This design was run with modified .lib files in place of the original ASAP7 PDK's. Gate delays, capacitances and power were changed (see the excerpt below), so these are not the results of the original ASAP7. The PDK's .lef, .gds and wire RC files are unchanged.

===== config.mk =====
export PLATFORM = asap7
export DESIGN_NAME = mem_copy_engine_flat
export DESIGN_NICKNAME = d
export VERILOG_FILES = /design/src/rtl/mem_copy_engine_pkg.sv /design/src/rtl/mem_copy_engine_if.sv /design/src/rtl/mem_copy_engine.sv /design/src/flat_wrapper.sv
export SDC_FILE = /design/constraint.sdc
export NUM_CORES = 1
export LEC_CHECK = 0
export ABC_AREA = 0
export BC_NLDM_LIB_FILES = /design/modified/asap7sc7p5t_AO_RVT_FF_nldm_211120.lib /design/modified/asap7sc7p5t_INVBUF_RVT_FF_nldm_220122.lib /design/modified/asap7sc7p5t_OA_RVT_FF_nldm_211120.lib /design/modified/asap7sc7p5t_SIMPLE_RVT_FF_nldm_211120.lib /design/modified/asap7sc7p5t_SEQ_RVT_FF_nldm_220123.lib
export BUFFER_PORTS_ARGS = -buffer_cell BUFx3_ASAP7_75t_R
export CAP_MARGIN = 5
export CORE_MARGIN = 1.2
export CORE_UTILIZATION = 47
export CORNER = BC
export DETAILED_ROUTE_END_ITERATION = 6
export GPL_ROUTABILITY_DRIVEN = 0
export PLACE_DENSITY = 0.81
export SYNTH_ARGS = -nofsm -noshare
export SYNTH_HDL_FRONTEND = slang
export SYNTH_SLANG_ARGS = --single-unit

===== constraint.sdc =====
# times in ps, capacitances in fF
create_clock -name clk -period 470 [get_ports clk]
set_input_delay 47 -clock clk [delete_from_list [all_inputs] [get_ports clk]]
set_output_delay 47 -clock clk [all_outputs]
set_load 0.5 [all_outputs]

===== src/rtl/mem_copy_engine_pkg.sv =====
// rtl/mem_copy_engine_pkg.sv - shared widths and state encoding for the memory copy engine
//   ISIZE         : word-address width
//   DSIZE         : data-word width
//   LEN_W_DEFAULT : default width of the transfer-length input
//   state_t       : copy engine FSM states
package mem_copy_engine_pkg;

  localparam int ISIZE         = 16;
  localparam int DSIZE         = 16;
  localparam int LEN_W_DEFAULT = 8;

  typedef enum logic [1:0] {
    ST_IDLE  = 2'd0,
    ST_READ  = 2'd1,
    ST_WRITE = 2'd2,
    ST_DONE  = 2'd3
  } state_t;

endpackage


===== src/rtl/mem_copy_engine_if.sv =====
// rtl/mem_copy_engine_if.sv - data-memory port between the copy engine and a one-cycle-latency memory
//   mem_memread  : read strobe (engine -> memory)
//   mem_memwrite : write strobe (engine -> memory)
//   mem_addr     : word address (engine -> memory)
//   mem_wdata    : write data (engine -> memory)
//   mem_rdata    : read data, valid the cycle after the read strobe (memory -> engine)
//   modports     : master = engine side, slave = memory side
interface mem_copy_engine_if;
  import mem_copy_engine_pkg::*;

  logic             mem_memread;
  logic             mem_memwrite;
  logic [ISIZE-1:0] mem_addr;
  logic [DSIZE-1:0] mem_wdata;
  logic [DSIZE-1:0] mem_rdata;

  modport master (
    output mem_memread,
    output mem_memwrite,
    output mem_addr,
    output mem_wdata,
    input  mem_rdata
  );

  modport slave (
    input  mem_memread,
    input  mem_memwrite,
    input  mem_addr,
    input  mem_wdata,
    output mem_rdata
  );

endinterface


===== src/rtl/mem_copy_engine.sv =====
// rtl/mem_copy_engine.sv - forward word-by-word memory copy engine (READ/WRITE alternation)
//   clk, rst            : clock, synchronous active-high reset
//   start, abort        : begin a copy (sampled in IDLE) / terminate an active copy
//   src_addr, dst_addr  : first source / destination word address
//   len                 : number of words to copy (LEN_W bits)
//   busy, done          : high in READ/WRITE / one-cycle completion pulse
//   checksum            : running sum of written words; only built with MEMCOPY_CHECKSUM_EN,
//                         otherwise tied to 0
//   mem                 : data-memory port (mem_copy_engine_if.master)
module mem_copy_engine
  import mem_copy_engine_pkg::*;
#(
  parameter int LEN_W = LEN_W_DEFAULT
) (
  input  logic               clk,
  input  logic               rst,
  input  logic               start,
  input  logic               abort,
  input  logic [ISIZE-1:0]   src_addr,
  input  logic [ISIZE-1:0]   dst_addr,
  input  logic [LEN_W-1:0]   len,
  output logic               busy,
  output logic               done,
  output logic [DSIZE-1:0]   checksum,
  mem_copy_engine_if.master  mem
);

  state_t           state_q;
  state_t           state_d;
  logic [ISIZE-1:0] src_q;
  logic [ISIZE-1:0] dst_q;
  logic [LEN_W-1:0] rem_q;
  logic             accept;

  assign accept = (state_q == ST_IDLE) && start;

  always_ff @(posedge clk) begin
    if (rst) begin
      state_q <= ST_IDLE;
      src_q   <= '0;
      dst_q   <= '0;
      rem_q   <= '0;
    end else begin
      state_q <= state_d;
      if (accept && (len != '0)) begin
        src_q <= src_addr;
        dst_q <= dst_addr;
        rem_q <= len;
      end else if (state_q == ST_WRITE) begin
        // Address wrap-around is the natural ISIZE-bit overflow.
        src_q <= src_q + ISIZE'(1);
        dst_q <= dst_q + ISIZE'(1);
        rem_q <= rem_q - LEN_W'(1);
      end
    end
  end

  always_comb begin
    state_d          = state_q;
    mem.mem_memread  = 1'b0;
    mem.mem_memwrite = 1'b0;
    mem.mem_addr     = '0;
    mem.mem_wdata    = '0;
    case (state_q)
      ST_IDLE: begin
        if (start) begin
          state_d = (len == '0) ? ST_DONE : ST_READ;
        end
      end
      ST_READ: begin
        mem.mem_memread = 1'b1;
        mem.mem_addr    = src_q;
        state_d         = abort ? ST_IDLE : ST_WRITE;
      end
      ST_WRITE: begin
        // Read data registered by the memory on the READ edge is forwarded straight through.
        mem.mem_memwrite = 1'b1;
        mem.mem_addr     = dst_q;
        mem.mem_wdata    = mem.mem_rdata;
        if (abort) begin
          state_d = ST_IDLE;
        end else if (rem_q == LEN_W'(1)) begin
          state_d = ST_DONE;
        end else begin
          state_d = ST_READ;
        end
      end
      ST_DONE: begin
        state_d = ST_IDLE;
      end
      default: begin
        state_d = ST_IDLE;
      end
    endcase
  end

  assign busy = (state_q == ST_READ) || (state_q == ST_WRITE);
  assign done = (state_q == ST_DONE);

`ifdef MEMCOPY_CHECKSUM_EN
  logic [DSIZE-1:0] csum_q;

  // The word written in an aborted WRITE still lands in memory, so it is still summed.
  always_ff @(posedge clk) begin
    if (rst) begin
      csum_q <= '0;
    end else if (accept) begin
      csum_q <= '0;
    end else if (state_q == ST_WRITE) begin
      csum_q <= csum_q + mem.mem_rdata;
    end
  end

  assign checksum = csum_q;
`else
  assign checksum = '0;
`endif

endmodule

===== src/flat_wrapper.sv =====
// flat-port wrapper written by rule: the top's interface ports become plain ports
module mem_copy_engine_flat import mem_copy_engine_pkg::*;
#(
  parameter int LEN_W = LEN_W_DEFAULT
)
  (clk, rst, start, abort, src_addr, dst_addr, len, busy, done, checksum, mem_mem_memread, mem_mem_memwrite, mem_mem_addr, mem_mem_wdata, mem_mem_rdata);
  mem_copy_engine_if mem_i ();
  input  logic clk;
  input  logic rst;
  input  logic start;
  input  logic abort;
  input  logic [ISIZE-1:0] src_addr;
  input  logic [ISIZE-1:0] dst_addr;
  input  logic [LEN_W-1:0] len;
  output logic busy;
  output logic done;
  output logic [DSIZE-1:0] checksum;
  output wire logic [$bits(mem_i.mem_memread)-1:0] mem_mem_memread;
  output wire logic [$bits(mem_i.mem_memwrite)-1:0] mem_mem_memwrite;
  output wire logic [$bits(mem_i.mem_addr)-1:0] mem_mem_addr;
  output wire logic [$bits(mem_i.mem_wdata)-1:0] mem_mem_wdata;
  input wire logic [$bits(mem_i.mem_rdata)-1:0] mem_mem_rdata;
  assign mem_mem_memread = mem_i.mem_memread;
  assign mem_mem_memwrite = mem_i.mem_memwrite;
  assign mem_mem_addr = mem_i.mem_addr;
  assign mem_mem_wdata = mem_i.mem_wdata;
  assign mem_i.mem_rdata = mem_mem_rdata;
  mem_copy_engine #(.LEN_W(LEN_W)) u_core (.clk(clk), .rst(rst), .start(start), .abort(abort), .src_addr(src_addr), .dst_addr(dst_addr), .len(len), .busy(busy), .done(done), .checksum(checksum), .mem(mem_i));
endmodule

===== asap7_excerpts/config.mk =====
# Some lines of asap7/config.mk
# A value set with ?= is a default, which the design's own settings replace.
export DONT_USE_CELLS          = *x1p*_ASAP7* *xp*_ASAP7*
export DONT_USE_CELLS          += SDF* ICG*
export IO_PLACER_H             ?= M4
export IO_PLACER_V             ?= M5
export MIN_ROUTING_LAYER       ?= M2
export MIN_CLK_ROUTING_LAYER   ?= M4
export MAX_ROUTING_LAYER       ?= M7

===== asap7_excerpts/tech.lef =====
# Some lines of asap7/lef/asap7_tech_1x_201209.lef
LAYER M2
  TYPE ROUTING ;
  DIRECTION HORIZONTAL ;
  WIDTH 0.018 ;
  PITCH 0.045 0.036 ;
END M2
LAYER M3
  TYPE ROUTING ;
  DIRECTION VERTICAL ;
  PITCH 0.036 ;
  WIDTH 0.018 ;
END M3
LAYER M4
  TYPE ROUTING ;
  DIRECTION HORIZONTAL ;
  PITCH 0.048 ;
  WIDTH 0.024 ;
END M4
LAYER M5
  TYPE ROUTING ;
  DIRECTION VERTICAL ;
  PITCH 0.048 ;
  WIDTH 0.024 ;
END M5
LAYER M6
  TYPE ROUTING ;
  DIRECTION HORIZONTAL ;
  PITCH 0.064 ;
  WIDTH 0.032 ;
END M6
LAYER M7
  TYPE ROUTING ;
  DIRECTION VERTICAL ;
  PITCH 0.064 ;
  WIDTH 0.032 ;
  TYPE ROUTING ;
  DIRECTION VERTICAL ;
END M7
# Some lines of asap7/lef/asap7sc7p5t_28_R_1x_220121a.lef
SITE asap7sc7p5t
  CLASS CORE ;
  SIZE 0.054 BY 0.270 ;
END asap7sc7p5t

===== asap7_excerpts/setRC.tcl =====
# Some lines of asap7/setRC.tcl
# kohm/um and fF/um, for estimates until the routed wires are extracted.
set_layer_rc -layer M2 -resistance 4.62311E-02 -capacitance 1.84542E-01
set_layer_rc -layer M3 -resistance 3.63251E-02 -capacitance 1.53955E-01
set_layer_rc -layer M4 -resistance 2.03083E-02 -capacitance 1.89434E-01
set_layer_rc -layer M5 -resistance 1.93005E-02 -capacitance 1.71593E-01
set_layer_rc -layer M6 -resistance 1.18619E-02 -capacitance 1.76146E-01
set_layer_rc -layer M7 -resistance 1.25311E-02 -capacitance 1.47030E-01
set_wire_rc -signal -resistance 3.23151E-02 -capacitance 1.73323E-01
set_wire_rc -clock -resistance 5.13971E-02 -capacitance 1.44549E-01

===== asap7_excerpts/modified/cells.lib =====
/* modified .lib: these are not the original PDK's values */
/* Excerpt of the modified library that the flow read. It holds, for a selection of cell families,
   the type with the most total area after synthesis of the first run. It also covers part of the
   worst setup path after synthesis of the first run. Some of that path's arcs have their delay
   table, with only the index points near the path's slews and loads. Of an arc's conditions, only
   those that set its delay on the path are kept. The other tables are samples, cut to their first
   index points. All files have the units and conditions of the first. Everything else is left out.
   */
/* /design/modified/asap7sc7p5t_AO_RVT_FF_nldm_211120.lib (modified) */
library (asap7sc7p5t_AO_RVT_FF_nldm_211120) {
  delay_model : table_lookup;
  capacitive_load_unit (1,ff);
  leakage_power_unit : "1pW";
  time_unit : "1ps";
  voltage_unit : "1V";
  nom_voltage : 0.77;
  lu_table_template (delay_template_7x7_x1) {
    variable_1 : input_net_transition;
    variable_2 : total_output_net_capacitance;
  }
  power_lut_template (power_template_7x7_x1) {
    variable_1 : input_transition_time;
    variable_2 : total_output_net_capacitance;
  }
  cell (AOI21x1_ASAP7_75t_R) {
    area : 0.11664;
    leakage_power () {
      value : 122.805;
    }
    pin (Y) {
      direction : output;
      function : "(!A1 * !B) + (!A2 * !B)";
      max_capacitance : 23.04;
      timing () {
        related_pin : "A1";
        timing_sense : negative_unate;
        timing_type : combinational;
        cell_rise (delay_template_7x7_x1) {
          index_1 ("5, 10, 20");
          index_2 ("0.36, 0.72, 1.44");
          values ( \
            "7.46017, 8.75546, 11.2234", \
            "8.63544, 10.0754, 12.5861", \
            "10.2434, 11.9014, 14.8616" \
          );
        }
      }
      internal_power () {
        related_pin : "B";
        when : "(!A1 * !A2)";
        rise_power (power_template_7x7_x1) {
          index_1 ("5, 10, 20");
          index_2 ("0.36, 0.72");
          values ( \
            "0.269584, 0.273553", \
            "0.265047, 0.267249", \
            "0.268571, 0.269358" \
          );
        }
      }
    }
    pin (A1) {
      direction : input;
      capacitance : 1.26459;
    }
    pin (A2) {
      direction : input;
      capacitance : 1.11157;
    }
    pin (B) {
      direction : input;
      capacitance : 1.26645;
    }
  }
}
/* /design/modified/asap7sc7p5t_INVBUF_RVT_FF_nldm_220122.lib (modified) */
library (asap7sc7p5t_INVBUF_RVT_FF_nldm_211120) {
  lu_table_template (delay_template_7x7_x1) {
    variable_1 : input_net_transition;
    variable_2 : total_output_net_capacitance;
  }
  power_lut_template (power_template_7x7_x1) {
    variable_1 : input_transition_time;
    variable_2 : total_output_net_capacitance;
  }
  cell (BUFx2_ASAP7_75t_R) {
    area : 0.0729;
    leakage_power () {
      value : 120.03;
    }
    pin (Y) {
      direction : output;
      function : "A";
      max_capacitance : 92.16;
      internal_power () {
        related_pin : "A";
        rise_power (power_template_7x7_x1) {
          index_1 ("5, 10");
          index_2 ("1.44, 2.88");
          values ( \
            "0.135184, 0.141353", \
            "0.131138, 0.13651" \
          );
        }
      }
    }
    pin (A) {
      direction : input;
      capacitance : 0.519338;
    }
  }
  cell (BUFx3_ASAP7_75t_R) {
    area : 0.08748;
    pin (Y) {
      direction : output;
      function : "A";
      max_capacitance : 92.16;
      timing () {
        related_pin : "A";
        timing_sense : positive_unate;
        timing_type : combinational;
        cell_rise (delay_template_7x7_x1) {
          index_1 ("10, 20, 40");
          index_2 ("2.88, 5.76, 11.52");
          values ( \
            "24.8264, 29.6762, 38.5921", \
            "29.3916, 34.2626, 43.1063", \
            "35.4959, 40.4216, 49.4204" \
          );
        }
      }
    }
    pin (A) {
      direction : input;
      capacitance : 0.624162;
    }
  }
  cell (INVx1_ASAP7_75t_R) {
    area : 0.04374;
    leakage_power () {
      value : 37.1825;
    }
    pin (Y) {
      direction : output;
      function : "!A";
      max_capacitance : 46.08;
    }
    pin (A) {
      direction : input;
      capacitance : 0.731576;
    }
  }
  cell (INVx2_ASAP7_75t_R) {
    area : 0.05832;
    pin (Y) {
      direction : output;
      function : "!A";
      max_capacitance : 92.16;
      timing () {
        related_pin : "A";
        timing_sense : negative_unate;
        timing_type : combinational;
        cell_fall (delay_template_7x7_x1) {
          index_1 ("20, 40");
          index_2 ("5.76, 11.52");
          values ( \
            "20.6605, 30.675", \
            "26.8295, 39.3974" \
          );
        }
      }
    }
    pin (A) {
      direction : input;
      capacitance : 1.41288;
    }
  }
}
/* /design/modified/asap7sc7p5t_OA_RVT_FF_nldm_211120.lib (modified) */
library (asap7sc7p5t_OA_RVT_FF_nldm_211120) {
  lu_table_template (delay_template_7x7_x1) {
    variable_1 : input_net_transition;
    variable_2 : total_output_net_capacitance;
  }
  cell (OA21x2_ASAP7_75t_R) {
    area : 0.10206;
    leakage_power () {
      value : 220.211;
    }
    pin (Y) {
      direction : output;
      function : "(A1 * B) + (A2 * B)";
      max_capacitance : 92.16;
    }
    pin (A1) {
      direction : input;
      capacitance : 0.556521;
    }
    pin (A2) {
      direction : input;
      capacitance : 0.583641;
    }
    pin (B) {
      direction : input;
      capacitance : 0.572689;
    }
  }
  cell (OAI22x1_ASAP7_75t_R) {
    area : 0.1458;
    pin (Y) {
      direction : output;
      function : "(!A1 * !A2) + (!B1 * !B2)";
      max_capacitance : 46.08;
      timing () {
        related_pin : "B1";
        timing_sense : negative_unate;
        timing_type : combinational;
        when : "(A1 * !A2 * !B2)";
        cell_fall (delay_template_7x7_x1) {
          index_1 ("20, 40, 80");
          index_2 ("0.72, 1.44");
          values ( \
            "13.8171, 16.1441", \
            "16.8252, 19.5601", \
            "20.4915, 24.1152" \
          );
        }
      }
    }
    pin (A1) {
      direction : input;
      capacitance : 1.07788;
    }
    pin (A2) {
      direction : input;
      capacitance : 1.20167;
    }
    pin (B1) {
      direction : input;
      capacitance : 0.993951;
    }
    pin (B2) {
      direction : input;
      capacitance : 1.12433;
    }
  }
}
/* /design/modified/asap7sc7p5t_SIMPLE_RVT_FF_nldm_211120.lib (modified) */
library (asap7sc7p5t_SIMPLE_RVT_FF_nldm_250407) {
  lu_table_template (delay_template_7x7) {
    variable_1 : input_net_transition;
    variable_2 : total_output_net_capacitance;
  }
  cell (AND3x1_ASAP7_75t_R) {
    area : 0.08748;
    cell_leakage_power : 137.347;
    leakage_power () {
      value : 137.347;
    }
    pin (Y) {
      direction : output;
      function : "(A * B * C)";
      max_capacitance : 46.08;
      timing () {
        related_pin : "A";
        timing_sense : positive_unate;
        timing_type : combinational;
        cell_rise (delay_template_7x7) {
          index_1 ("5, 10, 20");
          index_2 ("0.72, 1.44, 2.88");
          values ( \
            "22.1275, 25.7238, 31.8646", \
            "23.8915, 27.4678, 33.5991", \
            "27.3883, 30.9833, 37.134" \
          );
        }
      }
    }
    pin (A) {
      direction : input;
      capacitance : 0.699055;
    }
    pin (B) {
      direction : input;
      capacitance : 0.655318;
    }
    pin (C) {
      direction : input;
      capacitance : 0.690596;
    }
  }
  cell (NAND2x1_ASAP7_75t_R) {
    area : 0.08748;
    cell_leakage_power : 133.632;
    leakage_power () {
      value : 133.632;
    }
    pin (Y) {
      direction : output;
      function : "(!A) + (!B)";
      max_capacitance : 46.08;
      timing () {
        related_pin : "B";
        timing_sense : negative_unate;
        timing_type : combinational;
        cell_rise (delay_template_7x7) {
          index_1 ("10, 20, 40, 80");
          index_2 ("0.72, 1.44, 2.88");
          values ( \
            "13.5007, 17.1554, 24.03", \
            "17.3799, 22.2132, 29.8681", \
            "23.0604, 29.3927, 39.4421", \
            "31.5718, 39.9097, 53.0837" \
          );
        }
      }
    }
    pin (A) {
      direction : input;
      capacitance : 1.04661;
    }
    pin (B) {
      direction : input;
      capacitance : 1.04813;
    }
  }
  cell (NOR2x1_ASAP7_75t_R) {
    area : 0.08748;
    cell_leakage_power : 69.7268;
    leakage_power () {
      value : 69.7268;
    }
    pin (Y) {
      direction : output;
      function : "(!A * !B)";
      max_capacitance : 46.08;
      timing () {
        related_pin : "A";
        timing_sense : negative_unate;
        timing_type : combinational;
        cell_rise (delay_template_7x7) {
          index_1 ("5, 10");
          index_2 ("0.72, 1.44");
          values ( \
            "8.64918, 11.0573", \
            "10.2028, 12.6877" \
          );
        }
      }
    }
    pin (A) {
      direction : input;
      capacitance : 1.24196;
    }
    pin (B) {
      direction : input;
      capacitance : 1.25878;
    }
  }
  cell (OR3x1_ASAP7_75t_R) {
    area : 0.08748;
    cell_leakage_power : 155.806;
    leakage_power () {
      value : 155.806;
    }
    pin (Y) {
      direction : output;
      function : "(A) + (B) + (C)";
      max_capacitance : 46.08;
      timing () {
        related_pin : "A";
        timing_sense : positive_unate;
        timing_type : combinational;
        cell_rise (delay_template_7x7) {
          index_1 ("5, 10");
          index_2 ("0.72, 1.44");
          values ( \
            "14.8784, 17.9785", \
            "16.9744, 20.0783" \
          );
        }
      }
    }
    pin (A) {
      direction : input;
      capacitance : 0.516419;
    }
    pin (B) {
      direction : input;
      capacitance : 0.484418;
    }
    pin (C) {
      direction : input;
      capacitance : 0.510552;
    }
  }
  cell (TIELOx1_ASAP7_75t_R) {
    area : 0.04374;
    cell_leakage_power : 2.36906;
    leakage_power () {
      value : 2.36906;
    }
    pin (L) {
      direction : output;
      function : "0";
    }
  }
  cell (XNOR2x2_ASAP7_75t_R) {
    area : 0.16038;
    cell_leakage_power : 276.313;
    leakage_power () {
      value : 276.313;
    }
    pin (Y) {
      direction : output;
      function : "(A * B) + (!A * !B)";
      max_capacitance : 92.16;
      timing () {
        related_pin : "A";
        timing_sense : non_unate;
        timing_type : combinational;
        cell_rise (delay_template_7x7) {
          index_1 ("5, 10");
          index_2 ("1.44, 2.88, 5.76");
          values ( \
            "22.1868, 24.6129, 28.9686", \
            "23.423, 25.8549, 30.2063" \
          );
        }
      }
    }
    pin (A) {
      direction : input;
      capacitance : 0.822502;
    }
    pin (B) {
      direction : input;
      capacitance : 0.770898;
    }
  }
}
/* /design/modified/asap7sc7p5t_SEQ_RVT_FF_nldm_220123.lib (modified) */
library (asap7sc7p5t_SEQ_RVT_FF_nldm_220123) {
  lu_table_template (delay_template_7x7) {
    variable_1 : input_net_transition;
    variable_2 : total_output_net_capacitance;
  }
  power_lut_template (passive_power_template_7x1) {
    variable_1 : input_transition_time;
  }
  cell (DFFHQNx1_ASAP7_75t_R) {
    area : 0.2916;
    leakage_power () {
      value : 343.591;
    }
    pin (QN) {
      direction : output;
      function : "IQN";
      max_capacitance : 46.08;
      timing () {
        related_pin : "CLK";
        timing_sense : non_unate;
        timing_type : rising_edge;
        cell_rise (delay_template_7x7) {
          index_1 ("5, 10");
          index_2 ("0.72, 1.44");
          values ( \
            "51.645, 56.7419", \
            "54.0515, 59.0875" \
          );
        }
      }
    }
    pin (CLK) {
      direction : input;
      capacitance : 0.391508;
      internal_power () {
        when : "(!D * !QN)";
        fall_power (passive_power_template_7x1) {
          index_1 ("5, 10, 20");
          values ( \
            "0.496358, 0.492351, 0.488785" \
          );
        }
      }
    }
    pin (D) {
      direction : input;
      capacitance : 0.466012;
    }
    ff (IQN,IQNN) {
      clocked_on : "CLK";
      next_state : "!D";
    }
  }
}

The following results are with the modified .lib, not the original.
; ---- Yosys cells after proc, flatten, opt, wreduce, memory -nomap -nowiden
; Cells that the tools add are included.
[classes]
reduce_logical = 7
eq_ne = 5
n_mux = 16
n_addsub = 3
[op_table]
columns = cell, count
row1 = $mux 16, 5
row2 = $add 16x1->16 const B, 2
row3 = $pmux 16 s2, 1
row4 = $mux 8, 2
row5 = $mux 2, 5
row6 = $eq 8x1->1 const B, 1
row7 = $logic_not 8->1, 1
row8 = $pmux 2 s4, 1
row9 = $reduce_bool 8->1, 1
row10 = $sub 8x1->8 const B, 1
row11 = $eq 2x2->1 const B, 2
row12 = $eq 2x1->1 const B, 1
row13 = $logic_and 1x1->1, 2
row14 = $logic_not 2->1, 1
row15 = $mux 1, 2
row16 = $ne 2x2->1 const B, 1
row17 = $reduce_bool 2->1, 1
row18 = $logic_or 1x1->1, 1
[word_totals]
ff_bits = 42
out_inout_bits = 52
wordCells = 35

; ---- Depth between registers and ports, before layout
; Gate-level depths: netlist of the first run.
[depth]
word_depth = 4
depth_mapped = 8
mapped_depth_nobuf = 6

; ---- Least setup slack after synthesis of the first run
; No wires, ideal clock.
[synth_timing]
kind = reg2out
from = register u_core.state_q[1]
to = output mem_mem_addr[10]
arrival_ps = 292.1
required_time_ps = 423.0
path_buffers = 4
path_stages_with_launch = 8
setup_slack_ps = 130.9
cell_sequence = DFFHQNx1 > BUFx3 > INVx2 > NAND2x1 > BUFx3 > BUFx2 > BUFx2 > OAI22x1
[synth_via]
elab_chain_len = 2
[synth_rtl]
columns = item, line_no
row1 = "start, declared", mem_copy_engine.sv:28  ; state_t state_q;
row2 = "start signal, assigned", mem_copy_engine.sv:44  ; state_q <= state_d;
row3 = $eq 2x2->1 or $eq 2x1->1 (tied branches), mem_copy_engine.sv:64  ; case (state_q)
row4 = $pmux 16 s2 (*), mem_copy_engine.sv:64
row5 = "end, declared", flat_wrapper.sv:20  ; output wire logic [$bits(mem_i.mem_addr)-1:0] mem_mem_addr;
; Mark *: on every way between the ends. The rest lies on a longest branch, timed or not.

; ---- Worst setup path in the final report of the first run
[layout_timing]
from = register u_core.state_q[1]
to = output mem_mem_addr[2]
; The elaborated chain is that of the path after synthesis.

; ---- Cells and area after synthesis of the first run, for the excerpt's cell types
[synth_cell_usage]
columns = lib_cell, count, total_area_um2
row1 = DFFHQNx1, 42, 12.247
row2 = BUFx2, 45, 3.280
row3 = AOI21x1, 25, 2.916
row4 = OA21x2, 26, 2.654
row5 = AND3x1, 28, 2.449
row6 = OAI22x1, 15, 2.187
row7 = OR3x1, 20, 1.750
row8 = NOR2x1, 16, 1.400
row9 = NAND2x1, 15, 1.312
row10 = INVx1, 26, 1.137
row11 = BUFx3, 6, 0.525
row12 = XNOR2x2, 1, 0.160
row13 = INVx2, 1, 0.058
row14 = TIELOx1, 1, 0.044
row15 = types not in the excerpt (18), 95, 11.022
row16 = all cells, 362, 43.142

; ---- Slew, load and delay along the worst setup path after synthesis of the first run
; No wires, ideal clock.
[synth_path_start]
kind = reg2out
launch_clk_at_ps = 0.0
[synth_path_arcs]
columns = lib_cell, arc, edges, input_transition_ps, fanout, load_cap_fF, cell_delay_ps
row1 = DFFHQNx1, CLK -> QN, rise -> rise, 0.0, 1, 0.62, 48.6
row2 = BUFx3, A -> Y, rise -> rise, 18.3, 9, 6.68, 34.9
row3 = INVx2, A -> Y, rise -> fall, 27.9, 9, 5.95, 23.5
row4 = NAND2x1, B -> Y, fall -> rise, 29.7, 2, 1.36, 25.0
row5 = BUFx3, A -> Y, rise -> rise, 33.2, 10, 5.79, 38.4
row6 = BUFx2, A -> Y, rise -> rise, 25.7, 10, 8.54, 47.6
row7 = BUFx2, A -> Y, rise -> rise, 47.7, 10, 9.93, 57.0
row8 = OAI22x1, B1 -> Y, rise -> fall, 55.2, 1, 0.50, 17.3
[synth_capture]
arrival_ps = 292.1
required_time_ps = 423.0
setup_slack_ps = 130.9

The following results are with the modified .lib, not the original.
==> impl_metrics.csv, run 1 <==
group,metric,value,unit
outcome,outcome,"finished, final reports clean",
power_and_ir_drop,irDropWorstVdd,1450,uV
clocking,clk-insertion-delay-late,66,ps
die,die_w,12.0,microns
sta,clock_skew,4.92,ps
global_routing,grt_pass1_wl,1620,microns
finish,layout.cells.non_filler,506,
power_and_ir_drop,p_seq_share,49.9,%
critical_path,cp.required,423,ps
global_routing,grt_pass1_vias,3399,
finish,diodes,0,
yosys,synth_cell_types,32,
power_and_ir_drop,switching_share,38.9,%
yosys,synth-seq-cells,42,
critical_path,crit_fanout,33,
critical_path,arrival,399,ps
power_and_ir_drop,power,228,uW
clocking,cts-root-buf,"BUFx2",
critical_path,critPathKind,"reg2out",
sta,fin_crit,446,ps
finish,final-seq-area,12.2,sq um
power_and_ir_drop,clkPwrFrac,20.5,%
yosys,synth_area,43.1,sq um
sta,final_max_slew_viol_count,0,
routing,wirelength,1040,microns
flow_run,max_cap_viol_count,0,
power_and_ir_drop,powerDensity,4430,nW/um^2
clocking,clock-sinks,42,
critical_path,crit_path_start_kind,"flop",
sta,slew_headroom,43.0,%
sta,post-route-period-util,95.0,%
power_and_ir_drop,p_leak,55.3,nW
placement,dp_worst_setup_slack,79.3,ps
clocking,max-clock-path-buffers,2,
routing,wl_per_cell,2.05,microns
die,core-area,87.2,sq um
finish,drive_gt1_share,36.8,%
yosys,synthDominantCellAreaShare,28.4,%
placement,hpwl,780,microns
finish,fillerInstances,471,
die,die_height,12.0,microns
clocking,clkTransAtPathRegs,40,ps
yosys,yosysWarnings,1,
placement,place.port_buffers,95,
sta,final-setup-viol-count,0,
clocking,numCtsBuffers,5,
sta,rsz0062_at_grt,"false",
global_routing,grtUsageTotal,8.31,%
finish,finalNetCount,497,
finish,final_util,59.0,%
clocking,htreeDepth,2,
finish,fin_area,51.5,sq um
yosys,syn_inst,362,
routing,drtPass1Iterations,4,
finish,multi_input_area,25.5,sq um
die,die-area,144,sq um
yosys,synthTopCellsByArea,"DFFHQNx1 (28%), BUFx2 (7.6%), AOI21x1 (6.8%)",
placement,dpl.cell_count,492,
critical_path,endpoint_kind,"output pin",
die,ios,112,
yosys,ys_seq_area_share,28.4,%
sta,worst_hold_slack,5.04,ps
power_and_ir_drop,p_sw,88.6,uW
hold_path,min_delay_path_depth,3,
routing,drtAntennaViolNets,0,
hold_path,hold_class,"in2reg",
finish,syn_to_final_growth,19.3,%
die,initial_core_util,49.4,%
routing,via_per_inst,7.35,
critical_path,r2r_cells,6,
power_and_ir_drop,combPwrFrac,29.6,%
routing,drt_iter0_markers,114,
sta,fin_tns_setup,0,ps
global_routing,grt_max_degree,43,
routing,drc,0,
clocking,cts_tree,"done",
power_and_ir_drop,p_int,139,uW
die,std_cell_rows,34,
yosys,synth_largest_area_cell,"DFFHQNx1",
sta,setup_ws,23.7,ps
global_routing,grt_overflow,0,
sta,fmax,2.24,GHz
sta,tightest_slew,182,ps
routing,vias,3718,
placement,post_dp_cell_area,50.5,sq um
yosys,avgSynthCellArea,0.119,sq um
sta,hold_viol,0,
## placed cells by master, fill, tap and decap left out, types with 13 or more instances in the layout
cell type,synthesis,routed
OA21x2,26,26
AO32x1,18,18
TIELOx1,1,16
AOI21x1,25,25
OR3x1,20,20
INVx1,26,28
OAI22x1,15,15
NAND2x1,15,13
BUFx3,6,101
NOR2x1,16,16
DFFHQNx1,42,42
AND3x1,28,28
## cells in the mapped netlist, drive strengths merged
master,instances
BUF,54
DFFHQN,42
AND3,28
INV,27
OA21,26
AOI21,25
OR3,20
AO32,18
NOR2,16
NAND2,15
OAI22,15
AO21,11
AO22,9
AND2,8
AOI22,7
OR5,7
OAI21,6
OR4,6
OR2,5
AND4,4
NOR3,3
OA211,3
AND5,1
AO221,1
AOI211,1
OA31,1
TIELO,1
XNOR2,1
XOR2,1
## area by class of cell
class	instances	share of cell area, %
Multi-Input combinational cell	238	49.6
Sequential cell	42	23.8
Timing Repair Buffer	107	18.0
Tap cell	68	3.85
Inverter	27	2.38
Tie cell	16	1.36
Clock buffer	5	0.708
Clock inverter	3	0.255
## power groups by stage
stage / Clock, mW / Sequential [mW] / Combinational (mW)
after floorplan: 0 / 0.111 / 0.0553
after global placement: 0 / 0.117 / 0.0656
after detailed placement: 0 / 0.117 / 0.0663
after CTS: 0.0472 / 0.114 / 0.0673
after global routing: 0.0502 / 0.115 / 0.0710
final: 0.0466 / 0.114 / 0.0674
## metal layers
layer  wire (microns)  GRT usage (%)  vias up  share of wire, %
M7                  0              0        -                 0
M6                  0              0        0                 0
M5                 77           3.93        0               7.4
M4                105           2.14       98                10
M3                490           16.1      308                47
M2                365           18.3     1883                35
M1                  -              -     1429                 -
## final timing paths
check | slack [ps] | end | startpoint
worst min-delay path | 5 | u_core.src_q[13]$_SDFFE_PP0P_ | src_addr[13]
worst max register to register | 94 | u_core.dst_q[12]$_SDFFE_PP0P_ | u_core.state_q[1]$_SDFFE_PP0P_
worst min register to register | 74 | u_core.rem_q[7]$_SDFFE_PP0P_ | u_core.rem_q[7]$_SDFFE_PP0P_
worst max-delay path | 24 | mem_mem_addr[2] | u_core.state_q[1]$_SDFFE_PP0P_
## cells by family (layout without fill, tap and decap cells)
kind of cell | count (synthesis) | in the layout | share of synthesized area, %
compound gates | 123 | 123 | 33.9
xor+xnor | 2 | 2 | 0.743
buf+inv | 81 | 142 | 12.6
flops | 42 | 42 | 28.4
other cells | 1 | 16 | 0.101
simple gates | 113 | 113 | 24.3
## worst max-delay path, cell delays in order, from the launching register on
cell and delay, ps:
DFFHQNx1 97, INVx2 23, NAND2x2 58, INVx3 74, AO22x1 49, BUFx3 24
## registers in the layout, summed over array words and instances (netlist names)
signal          flops
u_core.rem_q        8
u_core.state_q      2
u_core.src_q       16
u_core.dst_q       16
## what timing repair did
action,4_1_cts,5_1_grt
setup buffers,0,0
setup endpoints to repair,0,3
hold endpoints to repair,6,0
gates resized for setup,0,1
hold buffers,6,0
Note: power is estimated with default switching activity, not from simulation.
==> run 2, diff against run 1 <==
Settings changed: CORE_UTILIZATION 47 to 35, PLACE_DENSITY 0.81 to 0.66.
The following results are with the modified .lib, not the original.
==> impl_metrics.csv, run 2 (same netlist as run 1, synthesis figures left out) <==
group,metric,value,unit
sta,final_max_slew_viol_count,0,
finish,fin_area,52.7,sq um
routing,via_per_inst,7.07,
die,core-area,119,sq um
clocking,cts-root-buf,"BUFx4",
critical_path,crit_fanout,33,
routing,wirelength,1090,microns
flow_run,max_cap_viol_count,0,
finish,layout_common_cells,"BUFx3 (101), DFFHQNx1 (42), AND3x1 (28)",
sta,slew_headroom,46.3,%
sta,rsz0062_at_grt,"false",
finish,finalNetCount,500,
die,die_height,13.5,microns
power_and_ir_drop,irDropWorstVdd,1970,uV
critical_path,endpoint_kind,"output pin",
placement,dpl.cell_count,504,
die,die-area,182,sq um
finish,layout.cells.non_filler,521,
sta,fmax,2.23,GHz
hold_path,min_delay_path_depth,3,
finish,diodes,0,
clocking,max-clock-path-buffers,2,
power_and_ir_drop,p_leak,56.6,nW
die,ios,112,
placement,post_dp_cell_area,50.9,sq um
routing,wl_m2,407,microns
sta,setup_ws,21.8,ps
routing,drtAntennaViolNets,0,
clocking,cts_tree,"done",
power_and_ir_drop,powerDensity,4920,nW/um^2
sta,post-route-period-util,95.4,%
critical_path,r2r_cells,6,
outcome,outcome,"finished, final reports clean",
die,initial_core_util,36.3,%
clocking,htreeDepth,2,
clocking,clkTransAtPathRegs,28,ps
global_routing,grtUsageTotal,7.10,%
routing,wl_per_cell,2.10,microns
critical_path,crit_path_start_kind,"flop",
die,std_cell_rows,40,
placement,dp_worst_setup_slack,75.1,ps
routing,wl_m4,84,microns
sta,fin_tns_setup,0,ps
sta,tightest_slew,172,ps
global_routing,grt_pass1_wl,1690,microns
sta,final-setup-viol-count,0,
finish,top_regs,"u_core.dst_q (16), u_core.src_q (16), u_core.rem_q (8)",
clocking,clock-sinks,42,
sta,clock_skew,3.81,ps
routing,drt_iter0_markers,90,
critical_path,cp.required,423,ps
global_routing,grt_pass1_vias,3488,
die,die_w,13.5,microns
global_routing,grt_max_degree,43,
routing,routed-wl-m3,523,microns
finish,final_common_cell,"BUFx3",
finish,syn_to_final_growth,22.1,%
critical_path,critPathKind,"reg2out",
routing,vias,3686,
finish,drive_gt1_share,37.9,%
routing,drtPass1Iterations,4,
global_routing,grt_overflow,0,
critical_path,arrival,401,ps
sta,fin_crit,448,ps
power_and_ir_drop,power,259,uW
routing,drc,0,
placement,place.port_buffers,95,
placement,hpwl,827,microns
clocking,clk-insertion-delay-late,72,ps
clocking,numCtsBuffers,5,
sta,hold_viol,0,
hold_path,hold_class,"in2reg",
## run 2: critical path: stages (launching register included)
cell and delay [ps]:
DFFHQNx1 97, INVx2 24, NAND2x2 57, INVx3 75
AO22x1 49, BUFx3 23
## run 2: worst paths after layout
check,start,endpoint,slack (ps)
setup / recovery,u_core.state_q[1]$_SDFFE_PP0P_,mem_mem_addr[9],22
hold / removal,dst_addr[14],u_core.dst_q[14]$_SDFFE_PP0P_,6
setup reg to reg,u_core.state_q[1]$_SDFFE_PP0P_,u_core.src_q[12]$_SDFFE_PP0P_,97
hold reg to reg,u_core.rem_q[7]$_SDFFE_PP0P_,u_core.rem_q[7]$_SDFFE_PP0P_,72
## run 2: per-layer routing
metal  vias up  GRT usage (%)  part of all wire (%)
M1        1435              -                     -
M2        1918           15.4                    37
M3         246           14.2                    48
M4          87           1.97                   7.7
M5           0           3.11                   7.2
M6           0              0                     0
M7           -              0                     0
## run 2: report_power, final
group	internal, mW	switching (mW)
Clock	0.0382	0.0395
Combinational	0.0301	0.0378
Sequential	0.0991	0.0146
Total	0.167	0.0919
## run 2: what timing repair did
action | in CTS | in global routing
endpoints found under the hold margin | 8 | 1
setup endpoints to repair | 3 | 0
hold buffers | 8 | 1
setup buffers | 0 | 0
resized for setup | 1 | 0
## run 2: area by class of cell
type,instances,area [sq um]
Clock buffer,8,1.17
Fill cell,628,66.3
Inverter,27,1.22
Multi-Input combinational cell,238,25.5
Sequential cell,42,12.2
Tap cell,80,2.33
Tie cell,16,0.700
Timing Repair Buffer,110,9.49
## run 2: stage by stage
step	utilization, %	hold WS, ps
3_5_place_dp	42.7	69.0
3_3_place_gp	42.7	68.3
6_report	44.3	6.36
2_1_floorplan	-	48.6
5_1_grt	44.3	5.51
4_1_cts	44.2	0.495
==> run 3, diff against run 2 <==
==> constraint.sdc (replaced) <==
# times in ps, capacitances in fF
create_clock -name clk -period 470 [get_ports clk]
set_input_delay 94 -clock clk [delete_from_list [all_inputs] [get_ports clk]]
set_output_delay 94 -clock clk [all_outputs]
set_load 0.5 [all_outputs]
The following results are with the modified .lib, not the original.
==> impl_metrics.csv, run 3 (same netlist as run 1, synthesis figures left out) <==
group,metric,value,unit
outcome,outcome,"finished, final reports clean",
finish,syn_to_final_growth,20.3,%
routing,drt_iter0_markers,85,
global_routing,grt_max_degree,43,
sta,final-setup-viol-count,0,
finish,final_common_cell,"BUFx3",
die,std_cell_rows,40,
critical_path,crit_chain,"INVx1, NAND2x1, BUFx3, OAI22x1, BUFx3",
critical_path,critical_path.max_stage_delay,76,ps
critical_path,critPathMostFrequentCell,"BUFx3",
critical_path,crit_family,"buffers and inverters",
clocking,cts_setup_buffers,0,
clocking,cts_tree,"done",
routing,wl_per_cell,2.15,microns
die,die-area,182,sq um
finish,drive_gt1_share,36.8,%
die,die_w,13.5,microns
hold_path,whs_endpoint,"u_core.src_q[8]$_SDFFE_PP0P_",
critical_path,regToRegSetupSlack,81,ps
critical_path,endpoint_kind,"output pin",
clocking,cts_hold_buf,0,
sta,final_max_slew_viol_count,0,
critical_path,crit_path_start_kind,"flop",
sta,setup_ws,14.8,ps
sta,slew_headroom,45.6,%
routing,via_per_inst,7.13,
placement,place.port_buffers,95,
clocking,clock-sinks,42,
global_routing,grtUsageTotal,7.15,%
routing,wirelength,1110,microns
die,ios,112,
placement,hpwl,847,microns
power_and_ir_drop,p_leak,55.8,nW
clocking,ctsResizeCount,0,
power_and_ir_drop,switching_share,37.5,%
critical_path,crit_fanout,11,
sta,rsz0062_at_grt,"true",
sta,worst_hold_slack,38.6,ps
clocking,clkTransAtPathRegs,27,ps
critical_path,critPathKind,"reg2out",
hold_path,min_from,"src_addr[8]",
power_and_ir_drop,combPwrFrac,27.7,%
global_routing,grt_pass1_wl,1690,microns
sta,clock_skew,4.54,ps
power_and_ir_drop,p_seq_share,47.4,%
sta,fmax,2.20,GHz
flow_run,max_cap_viol_count,0,
routing,drc,0,
die,initial_core_util,36.3,%
finish,top_regs,"u_core.dst_q (16), u_core.src_q (16), u_core.rem_q (8)",
critical_path,worstReg2RegStart,"u_core.state_q[0]$_SDFFE_PP0P_",
finish,finalNetCount,494,
finish,layout_common_cells,"BUFx3 (104), DFFHQNx1 (42), AND3x1 (28)",
hold_path,hold_class,"in2reg",
global_routing,grt_overflow,0,
critical_path,crit_buf_inv,3,
placement,post_dp_cell_area,51.1,sq um
critical_path,slowest_stage,"DFFHQNx1",
power_and_ir_drop,p_int,150,uW
finish,diodes,0,
clocking,numCtsBuffers,5,
sta,hold_viol,0,
die,die_height,13.5,microns
placement,dp_worst_setup_slack,85.3,ps
clocking,max-clock-path-buffers,2,
power_and_ir_drop,powerDensity,4630,nW/um^2
routing,drtAntennaViolNets,0,
global_routing,grt_pass1_vias,3439,
critical_path,r2r_cells,6,
critical_path,worst-path-stages,5,
power_and_ir_drop,irDropWorstVdd,1960,uV
critical_path,cp.required,376,ps
clocking,clk-insertion-delay-late,72,ps
routing,drtPass1Iterations,4,
power_and_ir_drop,p_sw,90.0,uW
routing,vias,3673,
critical_path,r2r_end,"u_core.dst_q[0]$_SDFFE_PP0P_",
die,core-area,119,sq um
hold_path,min_delay_path_depth,3,
power_and_ir_drop,clkPwrFrac,24.9,%
clocking,htreeDepth,2,
clocking,cts-root-buf,"BUFx4",
sta,tightest_slew,174,ps
finish,fin_area,51.9,sq um
sta,post-route-period-util,96.9,%
critical_path,arrival,361,ps
sta,fin_crit,455,ps
[run 3: cell types whose count changed in the layout (fill, tap and decap cells not counted), sizes merged]
cell,previous run,this run
INV,27,28
BUF,118,111
[run 3: per-stage QoR]
step	setup TNS, ps	util [%]	std cells	total power [mW]
6_report	0	43.6	515	0.240
2_1_floorplan	0	-	377	0.166
3_3_place_gp	0	43.0	507	0.183
5_1_grt	-19.7	43.6	515	0.250
4_1_cts	0	43.6	515	0.241
3_5_place_dp	0	43.0	507	0.184
[run 3: worst max path at each step]
stage | from | end | slack (ps)
6_report | u_core.state_q[0]$_SDFFE_PP0P_ | mem_mem_addr[10] | 15
5_1_grt | u_core.state_q[0]$_SDFFE_PP0P_ | mem_mem_addr[5] | -4
4_1_cts | u_core.state_q[0]$_SDFFE_PP0P_ | mem_mem_addr[10] | 10
3_5_place_dp | u_core.state_q[0]$_SDFFE_PP0P_ | u_core.dst_q[15]$_SDFFE_PP0P_ | 85
3_3_place_gp | u_core.state_q[0]$_SDFFE_PP0P_ | u_core.dst_q[0]$_SDFFE_PP0P_ | 89
2_1_floorplan | u_core.state_q[1]$_SDFFE_PP0P_ | mem_mem_addr[10] | 84
[run 3: layout make-up]
class | instances | area (sq um)
Clock buffer | 7 | 0.729
Clock inverter | 1 | 0.0437
Fill cell | 653 | 67.1
Inverter | 27 | 1.21
Multi-Input combinational cell | 238 | 25.5
Sequential cell | 42 | 12.2
Tap cell | 80 | 2.33
Tie cell | 16 | 0.700
Timing Repair Buffer | 104 | 9.10
[run 3: power groups by stage]
stage | Clock (mW) | Combinational (mW) | Sequential, mW
after global routing | 0.0649 | 0.0707 | 0.115
after global placement | 0 | 0.0661 | 0.117
final | 0.0598 | 0.0667 | 0.114
after detailed placement | 0 | 0.0666 | 0.117
after floorplan | 0 | 0.0553 | 0.111
after CTS | 0.0605 | 0.0667 | 0.114
[run 3: tightest hold or removal path, cell delays in order]
cell,delay [ps]
BUFx3,17
AOI22x1,10
AOI21x1,9
[run 3: metal layers]
layer / share of wire [%] / wire length (microns) / track usage [%]
M2: 37 / 409 / 16.1
M3: 46 / 511 / 13.3
M4: 8.5 / 94 / 2.01
M5: 8.2 / 91 / 3.80
M6: 0 / 0 / 0
M7: 0 / 0 / 0
